`config.mk`:
```
export PLATFORM = ihp-sg13g2
export DESIGN_NAME = cpu_output_fifo
export DESIGN_NICKNAME = d
export VERILOG_FILES = /design/src/rtl/cpu_output_fifo_pkg.sv /design/src/rtl/cpu_output_fifo_mem_2p.sv /design/src/rtl/cpu_output_fifo.sv
export SDC_FILE = /design/constraint.sdc
export NUM_CORES = 1
export LEC_CHECK = 0
export BUFFER_PORTS_ARGS = -buffer_cell sg13g2_buf_2
export CORE_UTILIZATION = 55
export DETAILED_ROUTE_END_ITERATION = 10
export GPL_TIMING_DRIVEN = 0
export PLACE_DENSITY = 0.76
export SYNTH_ARGS = -nofsm -noshare
export SYNTH_HDL_FRONTEND = slang
export SYNTH_SLANG_ARGS = --single-unit
export TNS_END_PERCENT = 30
```
`constraint.sdc`:
```
create_clock -name clk -period 2.12 [get_ports clk]
set_clock_uncertainty 0.15 [all_clocks]
set_input_delay 0 -clock clk [delete_from_list [all_inputs] [get_ports clk]]
set_output_delay 0 -clock clk [all_outputs]
set_load 0.02 [all_outputs]
```
`src/rtl/cpu_output_fifo_pkg.sv`:
```
// Shared constants and helpers for the CPU output FIFO.
package cpu_output_fifo_pkg;

    localparam int unsigned OUT_DATA_WIDTH = 16;
    localparam int unsigned OUT_FIFO_DEPTH = 8;

    // Pointer width needed to address a FIFO of the given depth.
    function automatic int unsigned ptr_w(input int unsigned depth);
        return $clog2(depth);
    endfunction

endpackage

```
`src/rtl/cpu_output_fifo_mem_2p.sv`:
```
// Simple dual-port storage array: synchronous write, combinational read.
module fifo_mem_2p
    import cpu_output_fifo_pkg::*;
#(
    parameter int unsigned DATA_WIDTH = OUT_DATA_WIDTH,
    parameter int unsigned DEPTH      = OUT_FIFO_DEPTH,
    parameter int unsigned ADDR_WIDTH = ptr_w(DEPTH)
) (
    input  logic                  clk,
    input  logic                  we,
    input  logic [ADDR_WIDTH-1:0] waddr,
    input  logic [DATA_WIDTH-1:0] wdata,
    input  logic [ADDR_WIDTH-1:0] raddr,
    output logic [DATA_WIDTH-1:0] rd_data_c
);

    logic [DATA_WIDTH-1:0] mem_q [DEPTH];

    // Storage carries no reset; occupancy tracking in the parent decides validity.
    always_ff @(posedge clk) begin
        if (we) begin
            mem_q[waddr] <= wdata;
        end
    end

    assign rd_data_c = mem_q[raddr];

endmodule

```
`src/rtl/cpu_output_fifo.sv`:
```
// Buffered CPU output port: circular FIFO with CPU stall, sticky overflow and
// halt-drain indication toward a valid/ready consumer.
module cpu_output_fifo
    import cpu_output_fifo_pkg::*;
#(
    parameter int unsigned DATA_WIDTH = OUT_DATA_WIDTH,
    parameter int unsigned DEPTH      = OUT_FIFO_DEPTH
) (
    input  logic                      clk,
    input  logic                      reset,
    input  logic                      wr_en,
    input  logic [DATA_WIDTH-1:0]     wr_data,
    output logic                      stall,
    output logic                      rd_valid,
    input  logic                      rd_ready,
    output logic [DATA_WIDTH-1:0]     rd_data,
    output logic [$clog2(DEPTH):0]    count,
    output logic                      overflow,
    input  logic                      clr_overflow,
    input  logic                      hlt_in,
    output logic                      drained
);

    localparam int unsigned PW = ptr_w(DEPTH);
    localparam int unsigned CW = PW + 1;

    logic [PW-1:0] wp_q, wp_d;
    logic [PW-1:0] rp_q, rp_d;
    logic [CW-1:0] count_q, count_d;
    logic          stall_q, stall_d;
    logic          rd_valid_q, rd_valid_d;
    logic          overflow_q, overflow_d;
    logic          halted_q, halted_d;
    logic          drained_q, drained_d;
    logic          wr_acc_c;
    logic          rd_acc_c;

    fifo_mem_2p #(
        .DATA_WIDTH (DATA_WIDTH),
        .DEPTH      (DEPTH),
        .ADDR_WIDTH (PW)
    ) u_mem (
        .clk       (clk),
        .we        (wr_acc_c),
        .waddr     (wp_q),
        .wdata     (wr_data),
        .raddr     (rp_q),
        .rd_data_c (rd_data)
    );

    // Accept decisions use the registered flags, so a full FIFO rejects a
    // write even when a read frees a slot in the same cycle.
    always_comb begin
        wr_acc_c   = wr_en & ~stall_q & ~halted_q;
        rd_acc_c   = rd_valid_q & rd_ready;
        wp_d       = wp_q;
        rp_d       = rp_q;
        count_d    = count_q;
        if (wr_acc_c) begin
            wp_d = wp_q + PW'(1);
        end
        if (rd_acc_c) begin
            rp_d = rp_q + PW'(1);
        end
        if (wr_acc_c && !rd_acc_c) begin
            count_d = count_q + CW'(1);
        end else if (!wr_acc_c && rd_acc_c) begin
            count_d = count_q - CW'(1);
        end
        stall_d    = (count_d == CW'(DEPTH));
        rd_valid_d = (count_d != CW'(0));
        overflow_d = (wr_en & stall_q & ~halted_q) | (overflow_q & ~clr_overflow);
        halted_d   = halted_q | hlt_in;
        drained_d  = halted_q & (count_q == CW'(0));
    end

    always_ff @(posedge clk or negedge reset) begin
        if (!reset) begin
            wp_q       <= '0;
            rp_q       <= '0;
            count_q    <= '0;
            stall_q    <= 1'b0;
            rd_valid_q <= 1'b0;
            overflow_q <= 1'b0;
            halted_q   <= 1'b0;
            drained_q  <= 1'b0;
        end else begin
            wp_q       <= wp_d;
            rp_q       <= rp_d;
            count_q    <= count_d;
            stall_q    <= stall_d;
            rd_valid_q <= rd_valid_d;
            overflow_q <= overflow_d;
            halted_q   <= halted_d;
            drained_q  <= drained_d;
        end
    end

    assign stall    = stall_q;
    assign rd_valid = rd_valid_q;
    assign count    = count_q;
    assign overflow = overflow_q;
    assign drained  = drained_q;

endmodule
```
==> metrics, run 1 <==
Final Util=72.5%; CP required=1.97 ns; RSZ-0062 raised after global routing=no; Max Cap Viol=0; post-synthesis simple-gate area fraction=3.25%; Max Clk Rate=508 MHz; Rel. slew slack=83.3%; DRC violations left=0; Final Max Tran Viols=0; Row Count=38; critical path startpoint=rp_q[0]; Worst EP arrival=1.82 ns; global-route wire length before repair=32,300 um; count of final hold-check violations=0; GRT overflow=0; CTS Root Buffer Type=buf_8; die width=184 um; slowest cell on the critical path=buf_1; CTS H-tree lvls=5; count of unique library cells instantiated by Yosys=35; CTS Sinks=143; Port Buffers=29; xor/xnor share of the synthesized area=1.20%; final std cells w/o fill=689; mux contribution to synthesized area=31.8%; post-layout minimum cycle time=1.97 ns; Fillers=844; Final setup viols=0; Worst Path Max Fanout=8; DR vias/cell=5.69; Yosys Warn Count=1; crit path kind=flip-flop to primary output; HP Start=hlt_in; Cell Chain, Critical Path=buf_2 -> buf_2 -> buf_1 -> mux4_1 -> mux2_1 -> buf_2; TAP cells=0; Reg-to-Reg Start=halted_q; drt total wl=20,700 um; post-synthesis sequential area ratio=57.7%; status=finished with violations; Ports=46; PD cells=561 nW/um2; largest family of logic cells by synthesized area=multiplexers; Worst VDD drop=0.00354 V; ratio of cells with drive above 1 in the final layout=17.6%; Post-Syn Area=12,100 um2; Hold Crit Class=primary input to flip-flop; CP top delay family=buffers and inverters; total CTS buffers=49; largest net degree at the start of global routing=17; core area=21,200 um2; total leakage power=494 nW; Fin Setup TNS=0 ns; CP peak stage delay=0.37 ns; clock-pin slew of the registers on the worst-case setup and hold paths=0.03 ns; Synth-to-Final Area Change=26.9%; CTS max path bufs=3; via count=3,918; die height=184 um; First-pass DRT Iterations=4; Final period util=92.8%; insertion delay to the later sink of the worst-skew pair=0.37 ns; Tot GR Track Use=8.68%; buffers and inverters on the worst path=4; most used cell, CP=buf_2; Initial Utilization=57.1%; Post-CTS Setup Bufs=0; Final ANT Viol Nets=0; CTS tree=built; actual slew at the worst max-slew pin=0.419 ns; synthesized flop and latch total=143; gpl congestion=0.470; Iter 0 DRT Violations=232; vias in the first global route=4,391; # placed instances=603; WL/cell=30.1 um; initial antenna violation count=0; Hold WS=0.0172 ns; area fraction in compound gates after synthesis=0.538%; Antenna Diode Count=0; final-stage net count=698; violated checks=fanout limit; max-fanout violation count=1; Worst setup SP type=flip-flop; crit end category=primary output; Die ar.=33,700 um2; Synth Area per Inst=28.3 um2; post-DP HPWL=14,500 um; Mapped Cells=429
-- power breakdown --
part / switching, mW / internal (mW)
registers: 0.0425 / 3.83
logic: 0.626 / 0.912
clock network: 0.967 / 2.26
total: 1.64 / 7.00
-- layer usage --
| layer | wire, um | track usage, % |
|---|---|---|
| Metal5 | 0 | 0 |
| Metal4 | 192 | 0.0666 |
| Metal3 | 8640 | 13.2 |
| Metal2 | 11900 | 22.5 |
-- synth_stat cells, drive strengths merged --
library cell	number	area (um2)
a21oi	1	9.07
a221oi	1	14.5
a22oi	3	32.5
and2	4	36.3
and3	1	12.7
and4	2	29.0
buf	49	639
dfrbpq	143	7010
inv	4	21.8
mux2	144	2630
mux4	32	1220
nand2	7	50.8
nand2b	2	23.6
nand3	5	45.4
nand3b	1	12.7
nand4	3	32.7
nor2	6	50.8
nor2b	3	30.8
nor3	3	34.5
nor4	1	10.9
o21ai	1	9.07
or2	1	10.9
or3	1	12.7
tiehi	1	7.26
xnor2	9	131
xor2	1	14.5
-- state kept, by name (all words and copies together) (netlist names) --
register     cells
count            4
drained          1
rp_q             3
overflow         1
stall            1
u_mem.mem_q    128
halted_q         1
rd_valid         1
wp_q             3
-- metrics by stage --
step                      worst slack [ns]  total power, mW  cell area, um2
after detailed placement             0.432             5.42           13400
final                                0.153             8.63           15400
after floorplan                      0.909             5.06           13100
after CTS                           0.0510             8.66           15400
after global routing                0.0298             8.89           15400
after global placement               0.756             5.33           13300
-- layout make-up --
cell class              count  area (um2)  share of cell area (%)
flip-flops and latches    143        7010                    45.5
multi-input cells         232        4460                    29.0
clock buffers              49        1500                    9.77
tie cells                 128         929                    6.03
repair buffers             69         757                    4.91
plain buffers              49         639                    4.15
clock inverters            15        81.6                   0.530
inverters                   4        21.8                   0.141
-- placed cells by master (no fill, tap or decap), types with 2 or more instances in the layout --
cell type,Yosys,final
a22oi_1,3,3
and2_1,4,4
and4_1,2,2
buf_1,26,42
buf_16,2,18
buf_2,5,36
buf_4,7,7
buf_8,9,42
dfrbpq_1,143,143
dlygate4sd3_1,0,22
inv_1,4,19
mux2_1,132,132
mux2_2,12,12
mux4_1,32,32
nand2_1,7,7
nand3_1,5,5
nand4_1,3,3
nor2_1,4,4
nor2_2,2,2
nor2b_1,2,2
nor3_1,2,2
tiehi,1,128
xnor2_1,9,9
-- tightest hold or removal path, cell delays in order --
cell	delay (ns)
dlygate4sd3_1	0.34
buf_2	0.07
or2_2	0.07
-- final timing paths --
path                                 endpoint  slack, ns  cells past startpoint
min reg2reg                           drained       0.16                      1
min                                  halted_q       0.02                      3
max in group asynchronous            halted_q       1.54                      3
max reg2reg                u_mem.mem_q[6][10]       0.43                      7
min in group asynchronous             wp_q[0]       0.24                      3
max                               rd_data[12]       0.15                      6
-- timing repair --
| action | CTS | global route |
|---|---|---|
| endpoints found under the hold margin | 157 | 0 |
| hold buffers | 22 | 0 |
| setup endpoints to repair | 0 | 11 |
| resized for setup | 0 | 2 |
-- kinds of logic (layout without fill, tap and decap cells) --
logic type | count (synthesis) | after routing
flip-flops | 143 | 143
other | 1 | 128
XOR/XNOR | 10 | 10
buffers and inverters | 53 | 186
multiplexers | 176 | 176
AND/OR/NAND/NOR | 40 | 40
AO/OA/AOI/OAI | 6 | 6
Power figures use the tool's default switching activity.
==> inputs of run 2 (changes only) <==
CELL_PAD_IN_SITES_DETAIL_PLACEMENT = 0   (was default)
CELL_PAD_IN_SITES_GLOBAL_PLACEMENT = 2   (was default)
CORE_UTILIZATION = 50   (was 55)
CTS_CLUSTER_SIZE = 5   (was default)
PLACE_DENSITY = default   (was 0.76)
PLACE_DENSITY_LB_ADDON = 0.1   (was default)
==> run 2 against run 1 <==
Net effect:
- the flow still finishes with violations (fanout limit)
- hold slack gained 0.084 ns
- combinational power is essentially flat
- non-clock buffer count grew 1
- largest power group unchanged
==> metrics, run 2 (synthesized netlist as in run 1, its figures left out) <==
status=finished with violations; violated checks=fanout limit; Worst VDD drop=0.00899 V (+150%); Fin Setup TNS=0 ns (unchanged); post-layout minimum cycle time=1.89 ns (-0.0791 ns); Worst setup SP type=flip-flop; die width=191 um (+4.0%); most frequent cells in the layout=dfrbpq_1 (143), mux2_1 (132), tiehi (128), buf_1 (42), buf_8 (42); GR Layer Usage Metal2=18.3% (-4.1 points); Metal3 Track Usage GR=13.0% (-0.19 points); switching pwr=1.60 mW (-1.9%); CTS Root Buffer Type=buf_8; CP required=1.97 ns (about the same); Post-CTS Setup Bufs=0 (unchanged); Port Buffers=29 (unchanged); most common library cell in the layout ignoring fill and taps=dfrbpq_1; Synth-to-Final Area Change=27.0%; Final Max Tran Viols=0 (unchanged); total leakage power=629 nW (+27%); Fillers=1,040 (+23%); Biggest register=u_mem.mem_q; insertion delay to the later sink of the worst-skew pair=0.37 ns (about the same); DR vias/cell=5.65 (-0.63%); Initial Utilization=51.7% (-5.4 points); RSZ-0062 raised after global routing=no; actual slew at the worst max-slew pin=0.340 ns (-0.0784 ns); Final period util=89.1% (-3.7 points); Max Cap Viol=0 (unchanged); CTS Sinks=143 (unchanged); Iter 0 DRT Violations=169 (-27%); total CTS buffers=49 (unchanged); crit path kind=flip-flop to primary output; clock-pin slew of the registers on the worst-case setup and hold paths=0.03 ns (about the same); Die ar.=36,400 um2 (+8.1%); Metal4 Use GR=0% (-0.067 points); Rel. slew slack=86.4% (+3.1 points); logic gate share of total power=17.6% (-0.2 points); Final Util=65.7% (-6.8 points); Row Count=40 (+5.3%); DRC violations left=0 (unchanged); most crowded layer after global routing=Metal2; vias in the first global route=4,444 (+1.2%); drt total wl=19,900 um (-3.9%); First-pass DRT Iterations=4 (unchanged); count of final hold-check violations=0 (unchanged); global-route wire length before repair=30,900 um (-4.4%); core area=23,400 um2 (+10%); max-fanout violation count=1 (unchanged); Pint=7.00 mW (about the same); Ports=46 (unchanged); largest net degree at the start of global routing=17 (unchanged); Final ANT Viol Nets=0 (unchanged); Max Clk Rate=530 MHz (+4.2%); post-DP HPWL=14,300 um (-1.8%); crit end category=primary output; CTS max path bufs=3 (unchanged); WL/cell=28.8 um (-4.1%); Worst Path Max Fanout=8 (unchanged); ratio of cells with drive above 1 in the final layout=17.5% (-0.025 points); final-stage net count=699 (+0.14%); CTS tree=built; number of flip-flops under the largest register name=128 (unchanged); TAP cells=0 (unchanged); Hold Crit Class=primary input to flip-flop; Switching Fraction=18.7% (-0.29 points); gpl congestion=0.505 (+7.5%); Tot GR Track Use=7.70% (-0.98 points); sequential share of power=45.0% (about the same); PD cells=558 nW/um2 (-0.48%); GRT overflow=0 (unchanged); CTS H-tree lvls=5 (unchanged); Antenna Diode Count=0 (unchanged); die height=191 um (+4.0%); Final setup viols=0 (unchanged); Worst EP arrival=1.74 ns (-0.08 ns); initial antenna violation count=0 (unchanged); via count=3,899 (-0.48%); clock share of power=37.4% (about the same)
==> run 2: cell count changes in the layout (fill, tap and decap cells not counted) <==
cell	before	now
dlygate4sd3_1	22	23
==> run 2: worst max-delay path: stages (launching register included) <==
cell and delay (ns):
dfrbpq_1 0.17, buf_2 0.18, buf_2 0.18, buf_1 0.30
mux4_1 0.31, mux2_1 0.13, buf_2 0.10
==> run 2: final timing paths <==
path                              startpoint                  to  slack [ns]  cells past startpoint
hold reg to reg            u_mem.mem_q[3][5]   u_mem.mem_q[3][5]        0.17                      1
hold / removal                      rd_ready             rp_q[0]        0.10                      4
setup / recovery                     rp_q[0]         rd_data[14]        0.23                      6
max in group asynchronous              reset            count[0]        1.53                      3
setup reg to reg                    halted_q  u_mem.mem_q[6][12]        0.44                      7
min in group asynchronous              reset            overflow        0.24                      3
==> run 2: power by group through the flow <==
stage	Sequential [mW]	Combinational [mW]	Clock (mW)
detailed placement	3.90	1.51	0
global route	3.88	1.61	3.39
CTS	3.87	1.54	3.25
finish	3.87	1.51	3.22
global placement	3.90	1.45	0
floorplan	3.92	1.14	0
==> run 2: per-stage QoR <==
stage / hold slack, ns / total power, mW / instances / setup WS [ns] / cell area (um2)
floorplan: -0.0530 / 5.06 / 556 / 0.909 / 13100
global placement: 0.0237 / 5.34 / 585 / 0.718 / 13300
detailed placement: 0.0251 / 5.40 / 603 / 0.427 / 13400
CTS: 0.0880 / 8.65 / 690 / 0.0158 / 15400
global route: 0.104 / 8.88 / 690 / 0.100 / 15400
finish: 0.101 / 8.60 / 690 / 0.232 / 15400
==> run 2: what timing repair did <==
action | in CTS | in global routing
setup endpoints to repair | 0 | 12
endpoints found under the hold margin | 157 | 0
hold buffers | 23 | 0
resized for setup | 0 | 2
==> run 2: per-layer routing <==
metal | share of wire, % | wire [um]
Metal2 | 52 | 10400
Metal3 | 47 | 9270
Metal4 | 0.95 | 189
Metal5 | 0 | 0
==> run 2: layout make-up <==
| cell class | instances | area, um2 | area share [%] |
|---|---|---|---|
| clock inverter | 15 | 81.6 | 0.530 |
| sequential | 143 | 7010 | 45.5 |
| clock buffer | 49 | 1500 | 9.76 |
| timing repair buffer | 70 | 773 | 5.02 |
| inverter | 4 | 21.8 | 0.141 |
| buffer | 49 | 639 | 4.14 |
| multi-input combinational | 232 | 4460 | 28.9 |
| tie | 128 | 929 | 6.03 |
==> inputs of run 3 (changes only) <==
CORE_UTILIZATION = 40   (was 50)
PLACE_DENSITY_LB_ADDON = 0.15   (was 0.1)
==> run 3 against run 2 <==
Net effect:
- the flow still finishes with violations (fanout limit)
- hold slack better by 0.0062 ns
- via count decreased by 2.4%
- routed wire length rose by 3.6%
- final area unchanged
- non-clock buffer count stayed put
- largest cell class unchanged
- count of clock-buffer cells in the layout did not move
- global-route usage down 1.2 points
==> metrics, run 3 (synthesized netlist as in run 1, its figures left out) <==
global-route wire length before repair=31,700 um (+2.6%); slowest cell on the critical path=buf_1; actual slew at the worst max-slew pin=0.362 ns (+0.0222 ns); vias in the first global route=4,335 (-2.5%); Worst setup SP type=flip-flop; Final ANT Viol Nets=0 (unchanged); Max Clk Rate=512 MHz (-3.4%); die height=209 um (+9.6%); number of flip-flops under the largest register name=128 (unchanged); total leakage power=998 nW (+59%); Worst Path Max Fanout=8 (unchanged); switching pwr=1.61 mW (+0.29%); WL/cell=29.9 um (+3.6%); Biggest register=u_mem.mem_q; DR vias/cell=5.52 (-2.4%); CTS Root Buffer Type=buf_8; clock share of power=37.5% (about the same); ratio of cells with drive above 1 in the final layout=17.5% (unchanged); GRT overflow=0 (unchanged); die width=209 um (+9.6%); flip-flop and latch area=7010 um2 (unchanged); CP peak stage delay=0.33 ns (+0.02 ns); RSZ-0062 raised after global routing=no; logic gate share of total power=17.6% (about the same); Iter 0 DRT Violations=145 (-14%); First-pass DRT Iterations=4 (unchanged); status=finished with violations; Metal3 WL post-DR=9850 um (+6.2%); multi-input logic area=4460 um2 (unchanged); count of final hold-check violations=0 (unchanged); Die ar.=43,700 um2 (+20%); Hold WS=0.107 ns (+0.00620 ns); gpl congestion=0.495 (-2.1%); TAP cells=0 (unchanged); Max Cap Viol=0 (unchanged); Port Buffers=29 (unchanged); most frequent cells in the layout=dfrbpq_1 (143), mux2_1 (132), tiehi (128), buf_1 (42), buf_8 (42); total CTS buffers=49 (unchanged); Row Count=45 (+13%); post-DP HPWL=14,900 um (+4.4%); CTS Sinks=143 (unchanged); Metal4 wire length=68 um (-64%); Post-CTS Setup Bufs=0 (unchanged); wl on Metal2=10,700 um (+2.5%); PD cells=558 nW/um2 (about the same); violated checks=fanout limit; post-layout minimum cycle time=1.95 ns (+0.0657 ns); via count=3,807 (-2.4%); Fillers=1,570 (+51%); Final setup viols=0 (unchanged); Fin Setup TNS=0 ns (unchanged); Initial Utilization=41.0% (-11 points); crit path kind=flip-flop to primary output; CTS max path bufs=3 (unchanged); insertion delay to the later sink of the worst-skew pair=0.37 ns (about the same); Antenna Diode Count=0 (unchanged); Final Max Tran Viols=0 (unchanged); drt total wl=20,600 um (+3.6%); clock-pin slew of the registers on the worst-case setup and hold paths=0.03 ns (about the same); initial antenna violation count=0 (unchanged); Pint=7.00 mW (about the same); most used cell, CP=buf_2; Switching Fraction=18.7% (+0.043 points); Final period util=92.2% (+3.1 points); Hold Crit Class=primary input to flip-flop; Ports=46 (unchanged); CTS tree=built; Cell Chain, Critical Path=buf_2 -> buf_2 -> buf_1 -> mux4_1 -> mux2_1 -> buf_2; most common library cell in the layout ignoring fill and taps=dfrbpq_1; max-fanout violation count=1 (unchanged); Worst VDD drop=0.00503 V (-44%); # placed instances=603 (unchanged); CP required=1.97 ns (about the same); DRC violations left=0 (unchanged); core area=29,600 um2 (+26%); final-stage net count=699 (unchanged); final std cells w/o fill=690 (unchanged); CTS H-tree lvls=5 (unchanged); Worst EP arrival=1.80 ns (+0.06 ns); sequential share of power=45.0% (about the same); Rel. slew slack=85.5% (-0.89 points); Tot GR Track Use=6.48% (-1.2 points); crit end category=primary output; Synth-to-Final Area Change=27.0% (unchanged); largest net degree at the start of global routing=17 (unchanged)
[run 3: cell counts in the layout (fill, tap and decap cells not counted)]
Identical to the previous run, type by type.
[run 3: timing repair]
action	CTS	global route
resized for setup	1	1
hold endpoints to repair	157	0
hold buffers	23	0
setup endpoints to repair	2	4
[run 3: power by group through the flow]
stage	Sequential (mW)	Combinational (mW)	Clock (mW)
2_1_floorplan	3.92	1.14	0
3_3_place_gp	3.90	1.47	0
3_5_place_dp	3.90	1.51	0
4_1_cts	3.87	1.54	3.26
5_1_grt	3.88	1.61	3.39
6_report	3.87	1.51	3.22
[run 3: final cells by class]
type / instances / share of cell area [%]
repair buffers: 70 / 5.02
flip-flops and latches: 143 / 45.5
clock buffers: 49 / 9.76
plain buffers: 49 / 4.14
multi-input cells: 232 / 28.9
tie cells: 128 / 6.03
inverters: 4 / 0.141
clock inverters: 15 / 0.530
[run 3: path summary, 6_finish.rpt]
path	from	to	slack [ns]	cells after the start
hold reg to reg	halted_q	drained	0.16	1
setup / recovery	rp_q[0]	rd_data[10]	0.17	6
setup reg to reg	halted_q	u_mem.mem_q[6][8]	0.48	7
hold / removal	rd_ready	rp_q[0]	0.11	4
min in group asynchronous	reset	overflow	0.25	3
max in group asynchronous	reset	count[2]	1.51	3
[run 3: layer usage]
| layer | track usage [%] | share of wire (%) | vias up |
|---|---|---|---|
| Metal5 | 0 | 0 | - |
| Metal4 | 0.0401 | 0.33 | 0 |
| Metal3 | 11.2 | 48 | 10 |
| Metal2 | 15.0 | 52 | 1708 |
| Metal1 | - | - | 2089 |
[run 3: metrics by stage]
step                instance area, um2  util, %  worst slack [ns]  total power, mW
floorplan                        13100        -             0.909             5.06
global placement                 13300     45.1             0.707             5.37
detailed placement               13400     45.5             0.400             5.41
CTS                              15400     52.1            0.0538             8.67
global route                     15400     52.1            0.0387             8.88
finish                           15400     52.1             0.166             8.61
[run 3: critical path, delay by kind of cell (launching register included)]
kind / cells / cell delay [ns]
buffers and inverters: 4 / 0.81
DFF: 1 / 0.17
muxes: 2 / 0.46
